### src/rtl/carry_save_accumulator.sv
// Two-stage accumulator for redundant (sum/carry) partial results: stage A resolves the
// carry-propagate add, stage B accumulates per group. Define CSA_ACC_SAT_EN for saturating accumulation.
module carry_save_accumulator #(
  parameter int IN_SIZE  = 16,
  parameter int ACC_SIZE = 32
) (
  input  logic                clk_i,
  input  logic                rst_i,
  input  logic                valid_i,
  output logic                ready_o,
  input  logic [IN_SIZE-1:0]  sum_i,
  input  logic [IN_SIZE-1:0]  carry_i,
  input  logic                first_i,
  input  logic                last_i,
  output logic                valid_o,
  input  logic                ready_i,
  output logic [ACC_SIZE-1:0] acc_o,
  output logic                overflow_o
);

  logic                stall, accept;
  logic [ACC_SIZE-1:0] sum_ext, carry_ext, v_in;
  logic [ACC_SIZE-1:0] acc_add, acc_upd;
  logic                sat_hit;

  logic                a_vld_q, a_vld_d;
  logic                a_first_q, a_first_d;
  logic                a_last_q, a_last_d;
  logic [ACC_SIZE-1:0] a_v_q, a_v_d;
  logic [ACC_SIZE-1:0] acc_q, acc_d;
  logic                grp_ovf_q, grp_ovf_d;
  logic [ACC_SIZE-1:0] res_q, res_d;
  logic                res_ovf_q, res_ovf_d;
  logic                res_vld_q, res_vld_d;

  assign stall   = res_vld_q && !ready_i;
  assign ready_o = !stall;
  assign accept  = valid_i && ready_o;

  assign sum_ext   = ACC_SIZE'($signed(sum_i));
  assign carry_ext = ACC_SIZE'($signed(carry_i));
  assign v_in      = sum_ext + carry_ext;

  assign acc_add = acc_q + a_v_q;

`ifdef CSA_ACC_SAT_EN
  // Signed overflow: both operands share a sign the wrapped sum does not.
  logic pos_ovf, neg_ovf;
  assign pos_ovf = !acc_q[ACC_SIZE-1] && !a_v_q[ACC_SIZE-1] &&  acc_add[ACC_SIZE-1];
  assign neg_ovf =  acc_q[ACC_SIZE-1] &&  a_v_q[ACC_SIZE-1] && !acc_add[ACC_SIZE-1];
  assign sat_hit = pos_ovf || neg_ovf;
  always_comb begin
    acc_upd = acc_add;
    if (pos_ovf) acc_upd = {1'b0, {(ACC_SIZE-1){1'b1}}};
    if (neg_ovf) acc_upd = {1'b1, {(ACC_SIZE-1){1'b0}}};
  end
`else
  assign sat_hit = 1'b0;
  assign acc_upd = acc_add;
`endif

  always_comb begin
    a_vld_d   = a_vld_q;
    a_first_d = a_first_q;
    a_last_d  = a_last_q;
    a_v_d     = a_v_q;
    acc_d     = acc_q;
    grp_ovf_d = grp_ovf_q;
    res_d     = res_q;
    res_ovf_d = res_ovf_q;
    res_vld_d = res_vld_q;
    if (!stall) begin
      a_vld_d   = accept;
      a_first_d = accept && first_i;
      a_last_d  = accept && last_i;
      if (accept) a_v_d = v_in;
      if (res_vld_q && ready_i) res_vld_d = 1'b0;
      if (a_vld_q) begin
        acc_d     = a_first_q ? a_v_q : acc_upd;
        grp_ovf_d = a_first_q ? 1'b0 : (grp_ovf_q || sat_hit);
        // A load on the drain edge keeps valid high with the new result.
        if (a_last_q) begin
          res_d     = acc_d;
          res_ovf_d = grp_ovf_d;
          res_vld_d = 1'b1;
        end
      end
    end
  end

  always_ff @(posedge clk_i) begin
    if (rst_i) begin
      a_vld_q   <= 1'b0;
      a_first_q <= 1'b0;
      a_last_q  <= 1'b0;
      a_v_q     <= '0;
      acc_q     <= '0;
      grp_ovf_q <= 1'b0;
      res_q     <= '0;
      res_ovf_q <= 1'b0;
      res_vld_q <= 1'b0;
    end else begin
      a_vld_q   <= a_vld_d;
      a_first_q <= a_first_d;
      a_last_q  <= a_last_d;
      a_v_q     <= a_v_d;
      acc_q     <= acc_d;
      grp_ovf_q <= grp_ovf_d;
      res_q     <= res_d;
      res_ovf_q <= res_ovf_d;
      res_vld_q <= res_vld_d;
    end
  end

  assign valid_o    = res_vld_q;
  assign acc_o      = res_q;
  assign overflow_o = res_ovf_q;

endmodule

### config.mk
export PLATFORM = ihp-sg13g2
export DESIGN_NAME = carry_save_accumulator
export DESIGN_NICKNAME = d
export VERILOG_FILES = /design/src/rtl/carry_save_accumulator.sv
export SDC_FILE = /design/constraint.sdc
export NUM_CORES = 1
export LEC_CHECK = 0
export BUFFER_PORTS_ARGS = -buffer_cell sg13g2_buf_4
export CAP_MARGIN = 20
export CORE_MARGIN = 25
export CORE_UTILIZATION = 57
export CTS_CLUSTER_DIAMETER = 30
export DETAILED_ROUTE_END_ITERATION = 6
export HOLD_SLACK_MARGIN = 0.02
export MAX_ROUTING_LAYER = Metal4
export PLACE_DENSITY = 0.88
export SYNTH_ARGS = -nofsm -noshare
export SYNTH_HDL_FRONTEND = slang
export SYNTH_SLANG_ARGS = --single-unit
### constraint.sdc
create_clock -name clk_i -period 2.4 [get_ports clk_i]
set_input_delay 0.12 -clock clk_i [delete_from_list [all_inputs] [get_ports clk_i]]
set_output_delay 0.12 -clock clk_i [all_outputs]
set_load 0.02 [all_outputs]
== Word-level counts from Yosys, hierarchy flattened ==
Cells that the tools add are included.

* Add/subtract/negate cells: 2
* Muxes and demuxes: 5
* Bitwise operators: 1
* Reduce and logical (&&, ||, !) cells: 10

{| class="wikitable"
|+ Operator list
! kind !! number
|-
| $add A32 B32 Y32 || 1
|-
| $mux W32 || 1
|-
| $add A16 B16 Y17 || 1
|-
| $logic_and A1 B1 Y1 || 5
|-
| $mux W1 || 4
|-
| $reduce_and A2 Y1 || 2
|-
| $reduce_and A3 Y1 || 1
|-
| $logic_not A1 Y1 || 2
|-
| $not A1 Y1 || 1
|}

* Flip-flop bits (word level): 102
* Input port bits: 38
* Output and inout port bits: 35
* Word-level logic and storage cells: 27

== Depth between registers and ports, before layout ==
Gate-level depths: netlist of the first run.

* Word-level depth: 5
* Depth in mapped cells: 16
* Mapped depth without buffers: 11

== Worst setup path after synthesis of the first run ==
Ideal clock, no wire load.

* Kind: register to register
* From: register a_v_q[0]
* To: register acc_q[25]
* Library setup time: 0.139 ns
* Data arrival time: 1.956 ns
* Data required time: 2.261 ns
* Path slack: 0.306 ns
* Stages on the path, launching flop included: 16
* Path buffers: 4
* Period minus slack after synthesis: 2.094 ns
* Cell sequence: dfrbpq_1 -> buf_16 -> a22oi_1 -> o21ai_1 -> a21o_1 -> a221oi_1 -> nor2_1 -> o21ai_1 -> buf_4 -> a221oi_1 -> buf_4 -> or2_1 -> buf_1 -> a221oi_1 -> mux2_1 -> a221oi_1

* Longest elaborated chain between the ends: 2

{| class="wikitable"
|+ Ends and longest elaborated chain
! item !! RTL line !! text
|-
| from (decl) || 29 || <nowiki>logic [ACC_SIZE-1:0] a_v_q, a_v_d;</nowiki>
|-
| from (signal assigned) || 106 || <nowiki>a_v_q <= a_v_d;</nowiki>
|-
| $add A32 B32 Y32 || 44 || <nowiki>assign acc_add = acc_q + a_v_q;</nowiki>
|-
| $mux W32 || 79 || <nowiki>acc_d = a_first_q ? a_v_q : acc_upd;</nowiki>
|-
| to (signal assigned) || 97 || <nowiki>acc_q <= '0;</nowiki>
|-
| to (signal assigned) || 107 || <nowiki>acc_q <= acc_d;</nowiki>
|-
| to (decl) || 30 || <nowiki>logic [ACC_SIZE-1:0] acc_q, acc_d;</nowiki>
|}

Every way passes these cells.
A chain may end at the register's enable or synchronous reset.

== Worst setup path after layout of the first run ==
* From: register acc_q[0]
* To: register acc_q[25]

* Longest elaborated chain between the ends: 2

{| class="wikitable"
|+ Ends and longest elaborated chain
! item !! RTL line
|-
| $add A32 B32 Y32 || 44
|-
| $mux W32 || 79
|}

Every way passes these cells.

==> flow_summary.yaml, run 1 <==
global_route:
  grt_pass1_vias: 7571
  track_usage: 0.133
  antenna_found_initial: 0
  grt_max_degree: 17
  grt_overflow_total: 0
  grt_first_pass_wirelength_um: 47600
clock_tree:
  cts_buffer_depth: 2
  path_clk_slew_ns: 0.03
  clock-sinks: 87
  clockRootBuffer: "buf_8"
  cts_tree: "built"
  clock_latency_ns: 0.30
  htree_levels: 4
  cts_buffers: 17
power:
  power_density_nw_per_um2: 279
  leakagePower_nw: 508
  total_power_w: 0.00436
  peakVddDrop_mv: 10.5
cells_and_area:
  antenna_cells: 0
  nFillCells: 1113
  multiInputGateArea_sq_um: 7850
  regArea_sq_um: 4260
  drive_above_1_share: 0.0906
  final_nets: 1245
  syn_to_final_growth_pct: 17.9
timing:
  worst_pin_slew_ns: 0.453
  timing.fmax_mhz: 435
  setup_viol_count_final: 0
  period_share: 0.958
  finalMaxSlewViolations: 0
  fin_skew_ns: 0.00499
  fin_crit_ns: 2.30
  drv_fanout: 1
  max_slew_margin: 0.819
  hold_viol_final: 0
  final.setup.tns_ns: 0
synthesis:
  yosys_warnings: 1
  yosys.area.top_type_share: 0.322
  yosysSeqAreaShare: 0.322
  netlist_top_cells_area: "dfrbpq_1, nor2_1, o21ai_1, a21oi_1, buf_1"
  yosys.area.top_type: "dfrbpq_1"
  avgSynthCellArea_sq_um: 12.8
  synth.distinct_cells: 35
  synth_compound_area_frac: 0.203
  syn_area_sq_um: 13200
  synth-seq-cells: 87
  muxShareOfSynthArea: 0.0164
  synth-simple-area-share: 0.309
  yosysMostFrequentCell: "nor2_1"
  synth_comb_area_leader: "simple AND/OR/NAND/NOR gates"
  synth_cells: 1034
  synth_commonest_cells: "nor2_1, o21ai_1, buf_1"
  dominantRegCellSynth: "dfrbpq_1"
  synth-xor-area-share: 0.0625
floorplanning:
  initial_core_util: 0.592
  dieHeight_um: 202
  core_area_sq_um: 22400
  taps: 0
  io_pins: 73
  dieArea_sq_um: 41000
  die_width_um: 202
  row_count: 39
place:
  portBuffers: 72
  dp_hpwl_um: 23400
  finalWeightedCongestion: 0.661
worst_setup_path:
  startpoint_type: "register"
  path_max_fanout: 6
  path_class: "reg -> reg"
  end_kind: "register"
  r2r_slack_ns: 0.1
  cp.required_ns: 2.56
  arrival_ns: 2.46
detailed_routing:
  drt-pass1-iter-count: 5
  drc_errors: 0
  avgViaCountPerCell: 6.57
  routed-via-count: 7971
  totalWireLength_um: 30200
  drt-initial-drc-count: 654
  ant_nets: 0
  drt-wirelength-per-cell_um: 24.8
hold_path:
  min_path_type: "in -> reg"
status:
  status: "finished, violations left"
  violations: "max-fanout violations"
flow_run:
  cap_viol_max_count: 0
per-stage QoR:
stage,setup WS [ns],util,cell area (sq um),hold WS [ns],cells
after floorplan,0.306,-,13900,0.234,1120
after global placement,0.183,0.652,14600,0.258,1164
after global routing,-0.0709,0.698,15600,0.0380,1214
after detailed placement,0.0596,0.652,14600,0.265,1164
after CTS,0.0173,0.689,15400,0.0336,1192
final,0.0998,0.698,15600,0.0549,1214
flip-flops by register name, indices dropped and copies added (netlist names):
| signal | flops |
|---|---|
| acc_o | 32 |
| acc_q | 32 |
| a_v_q | 17 |
| a_first_q | 1 |
| a_last_q | 1 |
| a_vld_q | 1 |
| grp_ovf_q | 1 |
| overflow_o | 1 |
| valid_o | 1 |
path summary, 6_finish.rpt:
check	start	cells after the start	to
worst max-delay path	acc_q[0]$_SDFFE_PP0P_	13	acc_q[25]$_SDFFE_PP0P_
worst min-delay path	first_i	3	a_first_q$_SDFFE_PP0N_
worst max register to register	acc_q[0]$_SDFFE_PP0P_	13	acc_q[25]$_SDFFE_PP0P_
worst min register to register	grp_ovf_q$_SDFFE_PP0P_	2	grp_ovf_q$_SDFFE_PP0P_
logic make-up (layout without fill, tap and decap cells):
group,after synthesis,count (layout)
mux,12,12
buf+inv,149,243
other cells,1,87
compound gates,262,262
simple gates,466,466
flops,87,87
xor+xnor,57,57
power by group:
group / switching [W] / internal [W]
registers: 0.0000771 / 0.00207
clock network: 0.000473 / 0.00101
logic: 0.000437 / 0.000297
layout by cell type, fill, tap and decap left out, types with 17 or more instances in the layout:
cell,instances
nor2_1,139
o21ai_1,101
buf_1,99
tiehi,87
dfrbpq_1,86
a21oi_1,83
nand2_1,75
buf_4,72
nor3_1,61
inv_1,43
xnor2_1,40
and2_1,37
nand3_1,35
a221oi_1,34
a22oi_1,20
a21o_1,20
nand4_1,18
xor2_1,17
area by class of cell:
type	instances	area share
clock buffer	17	0.0480
clock inverter	9	0.00314
inverter	34	0.0119
multi-input combinational	797	0.503
sequential	87	0.273
tie	87	0.0404
timing repair buffer	183	0.121
repair_timing:
action                                  in CTS  in global routing
endpoints found under the setup margin       0                 35
hold buffers                                 2                  0
gates resized for setup                      0                 10
setup buffers                                0                 22
endpoints found under the hold margin        1                  0
worst max-delay path, cell delays in order, from the launching register on:
cell      delay, ns
dfrbpq_1       0.21
a22oi_1        0.15
o21ai_1        0.08
buf_2          0.10
a21o_1         0.12
a221oi_1       0.25
nor2_2         0.10
o21ai_1        0.18
buf_2          0.16
a221oi_1       0.13
or2_1          0.19
a221oi_1       0.18
mux2_1         0.20
a221oi_1       0.11
routing by layer:
| layer | share of wire | up-vias | wire, um | GRT usage |
|---|---|---|---|---|
| Metal2 | 0.48 | 3526 | 14600 | 0.243 |
| Metal4 | 0.097 | 0 | 2930 | 0.00824 |
| Metal1 | - | 3926 | - | - |
| Metal5 | 0 | - | 0 | - |
| Metal3 | 0.42 | 519 | 12600 | 0.144 |
No activity file was read; power rests on OpenSTA's default activity.
==> run 2, diff against run 1 <==
ABC_AREA = 1   (was default)
PLACE_DENSITY = 0.9   (was 0.88)
==> flow_summary.yaml, run 2 <==
synthesis:
  synth.distinct_cells: 31
  yosys.area.top_type: "dfrbpq_1"
  yosysMostFrequentCell: "a21oi_1"
  synth_commonest_cells: "a21oi_1, o21ai_1, nand2_1"
  syn_area_sq_um: 9940
  synth_cells: 723
  avgSynthCellArea_sq_um: 13.7
  yosys.area.top_type_share: 0.429
  synth-seq-cells: 87
  yosys_warnings: 1
  yosysSeqAreaShare: 0.429
  netlist_top_cells_area: "dfrbpq_1, a21oi_1, o21ai_1, nand2_1, inv_1"
  dominantRegCellSynth: "dfrbpq_1"
worst_setup_path:
  cp.required_ns: 2.62
  r2r_slack_ns: -0.48
  path_class: "reg -> reg"
  startpoint_type: "register"
  arrival_ns: 3.10
  cp_common_cell: "nand3_1"
  reg2reg_to: "acc_q[30]$_SDFFE_PP0P_"
  reg2regPathDepth: 29
  critPathMaxStageDelay_ns: 0.19
  critPathSlowestCell: "dfrbpq_2"
  end_kind: "register"
  rr_startpoint: "acc_q[0]$_SDFFE_PP0P_"
  path_max_fanout: 3
status:
  violations: "max-fanout violations, negative setup slack"
  status: "finished, violations left"
global_route:
  antenna_found_initial: 0
  grtUsagemetal4: 0.0174
  grt_max_degree: 17
  grt_pass1_vias: 6301
  grt-busiest-layer: "Metal2"
  grt_first_pass_wirelength_um: 39600
  grtUsagemetal3: 0.142
  gr-usage-metal2: 0.259
  track_usage: 0.140
  grt_overflow_total: 0
floorplanning:
  row_count: 34
  dieArea_sq_um: 33100
  taps: 0
  dieHeight_um: 182
  core_area_sq_um: 16900
  initial_core_util: 0.588
  die_width_um: 182
  io_pins: 73
power:
  leakagePower_nw: 334
  power_density_nw_per_um2: 274
  p_seq_frac: 0.582
  pwr-share-comb: 0.164
  peakVddDrop_mv: 2.70
  p_int_w: 0.00280
  p_sw_w: 0.000815
  clockPowerShare: 0.254
  p_sw_frac: 0.225
timing:
  rsz0062_at_grt: "true"
  fin_skew_ns: 0.0120
  fin_crit_ns: 2.88
  worst_pin_slew_ns: 0.443
  drv_fanout: 1
  finalMaxSlewViolations: 0
  holdWs_ns: 0.0570
  setup_viol_count_final: 30
  timing.fmax_mhz: 347
  hold_viol_final: 0
  period_share: 1.20
  max_slew_margin: 0.823
  timing.final.ws_setup_ns: -0.480
clock_tree:
  cts_buffer_depth: 2
  cts_buffers: 17
  clock-sinks: 87
  cts_tree: "built"
  clock_latency_ns: 0.34
  clockRootBuffer: "buf_4"
  path_clk_slew_ns: 0.04
  htree_levels: 4
place:
  pre_cts_ws_ns: -0.125
  finalWeightedCongestion: 0.627
  dpl_cell_area_sq_um: 11600
  portBuffers: 72
  dp_cells: 903
  dp_hpwl_um: 15600
flow_run:
  cap_viol_max_count: 0
detailed_routing:
  drt-wirelength-per-cell_um: 24.6
  drt-pass1-iter-count: 5
  drt-initial-drc-count: 438
  ant_nets: 0
  routed-via-count: 6321
  avgViaCountPerCell: 6.07
  drc_errors: 0
  totalWireLength_um: 25600
cells_and_area:
  layout_commonest_cell: "buf_1"
  final_nets: 1073
  drive_above_1_share: 0.161
  layout.cells.non_filler: 1042
  final_cell_mix: "buf_1, o21ai_1, a21oi_1"
  antenna_cells: 0
  finalCoreUtilization: 0.780
  final_cell_area_sq_um: 13200
  syn_to_final_growth_pct: 32.7
hold_path:
  hold_end: "a_vld_q$_SDFFE_PP0N_"
  hold_start: "ready_i"
  min_path_type: "in -> reg"
  hold_depth: 4
[run 2: power by group through the flow]
stage / logic [W] / registers, W / clock network (W)
floorplan: 0.000341 / 0.00211 / 0
global placement: 0.000459 / 0.00212 / 0
detailed placement: 0.000471 / 0.00212 / 0
CTS: 0.000523 / 0.00210 / 0.000914
global route: 0.000650 / 0.00211 / 0.000987
finish: 0.000592 / 0.00211 / 0.000919
[run 2: cell type report]
type | count | area, sq um
clock buffers | 17 | 392
inverters | 72 | 396
clock inverters | 9 | 49.0
fillers | 680 | 3720
flip-flops and latches | 87 | 4270
repair buffers | 240 | 2390
tie cells | 87 | 631
multi-input cells | 530 | 5060
[run 2: how the worst max path moves through the flow]
stage | endpoint | slack (ns) | startpoint | cells past startpoint
after floorplan | acc_o[27]$_SDFFE_PP0P_ | 0.19 | a_v_q[0]$_SDFFE_PP0P_ | 26
after global placement | acc_o[30]$_SDFFE_PP0P_ | -0.06 | acc_q[0]$_SDFFE_PP0P_ | 26
after detailed placement | acc_o[30]$_SDFFE_PP0P_ | -0.13 | a_v_q[1]$_SDFFE_PP0P_ | 26
after CTS | acc_o[30]$_SDFFE_PP0P_ | -0.09 | a_v_q[1]$_SDFFE_PP0P_ | 26
after global routing | acc_q[30]$_SDFFE_PP0P_ | -0.63 | a_v_q[1]$_SDFFE_PP0P_ | 29
final | acc_q[30]$_SDFFE_PP0P_ | -0.48 | acc_q[0]$_SDFFE_PP0P_ | 29
[run 2: timing repair]
action | CTS | global route
hold buffers | 4 | 3
setup buffers | 122 | 38
setup endpoints to repair | 14 | 39
hold endpoints to repair | 7 | 2
gates resized for setup | 16 | 33
pin swaps | 11 | 19
[run 2: metrics by stage]
| step | power (W) | setup TNS [ns] |
|---|---|---|
| floorplan | 0.00245 | 0 |
| global placement | 0.00258 | -0.148 |
| detailed placement | 0.00259 | -0.969 |
| CTS | 0.00354 | -1.20 |
| global route | 0.00375 | -13.51 |
| finish | 0.00362 | -8.63 |
[run 2: kinds of logic (layout without fill, tap and decap cells)]
logic type                count (synthesis)  after routing  synth area share
AOI/OAI and AO/OA                       231            231             0.219
xor gates and xnor gates                 38             38            0.0555
buffers and inverters                   105            338            0.0760
DFF                                      87             87             0.429
other                                     1             87          0.000730
and+or+nand+nor                         261            261             0.220
[run 2: worst max-delay path: cells and delay by family, from the launching register on]
kind,cells,cell delay (ns)
simple gates,24,2.00
buf+inv,2,0.19
flops,1,0.19
compound gates,3,0.35
[run 2: per-layer routing]
metal	wire, um	vias up	share of wire
Metal5	0	-	0
Metal1	-	3018	-
Metal3	10300	472	0.40
Metal4	2900	0	0.11
Metal2	12400	2831	0.48
==> run 3, diff against run 2 <==
BUFFER_PORTS_ARGS = -buffer_cell sg13g2_buf_2   (was -buffer_cell sg13g2_buf_4)
==> flow_summary.yaml, run 3 (synthesis gave the netlist of run 2 again) <==
status:
  status: "finished, violations left"
  violations: "max-fanout violations, negative setup slack"
timing:
  timing.fmax_mhz: 342
  drv_fanout: 1
  fin_crit_ns: 2.92
  fin_skew_ns: 0.0164
  max_slew_margin: 0.797
  period_share: 1.22
  setup_viol_count_final: 33
  rsz0062_at_grt: "true"
  finalMaxSlewViolations: 0
  final.setup.tns_ns: -11.58
  timing.final.ws_setup_ns: -0.523
  hold_viol_final: 0
  worst_pin_slew_ns: 0.508
cells_and_area:
  drive_above_1_share: 0.161
  layout_commonest_cell: "buf_1"
  syn_to_final_growth_pct: 28.4
  final_cell_mix: "buf_1, o21ai_1, a21oi_1"
  final_nets: 1072
  antenna_cells: 0
place:
  pre_cts_ws_ns: -0.149
  dp_hpwl_um: 15800
  portBuffers: 72
  finalWeightedCongestion: 0.624
worst_setup_path:
  path_max_fanout: 3
  path_class: "reg -> reg"
  arrival_ns: 3.14
  end_kind: "register"
  startpoint_type: "register"
  cp.required_ns: 2.61
detailed_routing:
  ant_nets: 0
  drt-wirelength-per-cell_um: 28.4
  drc_errors: 0
  drt-pass1-iter-count: 5
  totalWireLength_um: 29600
  avgViaCountPerCell: 6.52
  routed-via-count: 6791
  drt-initial-drc-count: 775
floorplanning:
  dieHeight_um: 182
  core_area_sq_um: 16900
  taps: 0
  die_width_um: 182
  dieArea_sq_um: 33100
  io_pins: 73
  initial_core_util: 0.588
  row_count: 34
power:
  power_density_nw_per_um2: 286
  peakVddDrop_mv: 3.78
  leakagePower_nw: 365
global_route:
  grt_max_degree: 17
  grt_overflow_total: 0
  antenna_found_initial: 0
  grt_first_pass_wirelength_um: 47000
  grt_pass1_vias: 6816
  track_usage: 0.173
hold_path:
  min_path_type: "in -> reg"
clock_tree:
  cts_buffer_depth: 2
  path_clk_slew_ns: 0.04
  htree_levels: 4
  cts_buffers: 17
  clockRootBuffer: "buf_4"
  clock_latency_ns: 0.35
  cts_tree: "built"
  clock-sinks: 87
flow_run:
  cap_viol_max_count: 0
## run 3: cell count changes in the layout (fill, tap and decap cells not counted), sizes merged
cell / before / now
dlygate4sd3: 7 / 5
buf: 250 / 251
## run 3: report_power, final
| part | total, W | internal, W | switching (W) |
|---|---|---|---|
| clock network | 0.000943 | 0.000516 | 0.000427 |
| logic | 0.000593 | 0.000209 | 0.000384 |
| registers | 0.00211 | 0.00206 | 0.0000537 |
## run 3: path summary, 6_finish.rpt
check	slack (ns)	depth (start not counted)	to	start
max	-0.52	26	acc_q[24]$_SDFFE_PP0P_	acc_q[0]$_SDFFE_PP0P_
max reg2reg	-0.52	26	acc_q[24]$_SDFFE_PP0P_	acc_q[0]$_SDFFE_PP0P_
min reg2reg	0.28	2	grp_ovf_q$_SDFFE_PP0P_	grp_ovf_q$_SDFFE_PP0P_
min	0.04	4	a_vld_q$_SDFFE_PP0N_	ready_i
## run 3: area by class of cell
cell class	instances	area (sq um)
flip-flops and latches	87	4270
clock buffers	17	392
inverters	72	396
multi-input cells	530	5050
tie cells	87	631
repair buffers	239	1970
clock inverters	9	49.0
fillers	647	4150
## run 3: metrics by stage
stage / instances / power, W / hold WS [ns] / utilization / area (sq um)
final: 1041 / 0.00365 / 0.0375 / 0.755 / 12800
after global routing: 1041 / 0.00376 / 0.0405 / 0.755 / 12800
after CTS: 1096 / 0.00352 / 0.0261 / 0.770 / 13000
after detailed placement: 902 / 0.00258 / 0.271 / 0.665 / 11200
after global placement: 902 / 0.00256 / 0.264 / 0.665 / 11200
after floorplan: 809 / 0.00245 / 0.179 / - / 10600
## run 3: per-layer routing
metal	wire length, um	part of all wire	GRT usage
Metal2	13100	0.44	0.312
Metal4	5320	0.18	0.0545
Metal5	0	0	-
Metal3	11100	0.38	0.156
## run 3: worst max-delay path: stages, from the launching register on
cell and delay (ns):
dfrbpq_2 0.22, nand2_2 0.07, o21ai_1 0.12, buf_2 0.13, nand2_2 0.08, nand3_1 0.07
nand3_1 0.12, buf_2 0.12, nand2b_2 0.04, nand3_1 0.12, nand2b_2 0.07, nand3_1 0.12
nand2b_2 0.06, nand3_1 0.11, nand2b_2 0.05, nand3_1 0.12, nand2b_2 0.06, nand3_1 0.13
a21oi_2 0.11, nand3_1 0.12, nand2_2 0.08, nand2_2 0.07, o21ai_1 0.13, nand3_1 0.17
nand3_1 0.08, nand3b_1 0.12, a21oi_1 0.10
## run 3: repair_timing
item | 4_1_cts | 5_1_grt
pin swaps | 16 | 24
hold buffers | 4 | 1
setup endpoints to repair | 17 | 46
hold endpoints to repair | 7 | 1
setup buffers | 164 | 22
gates resized for setup | 20 | 31
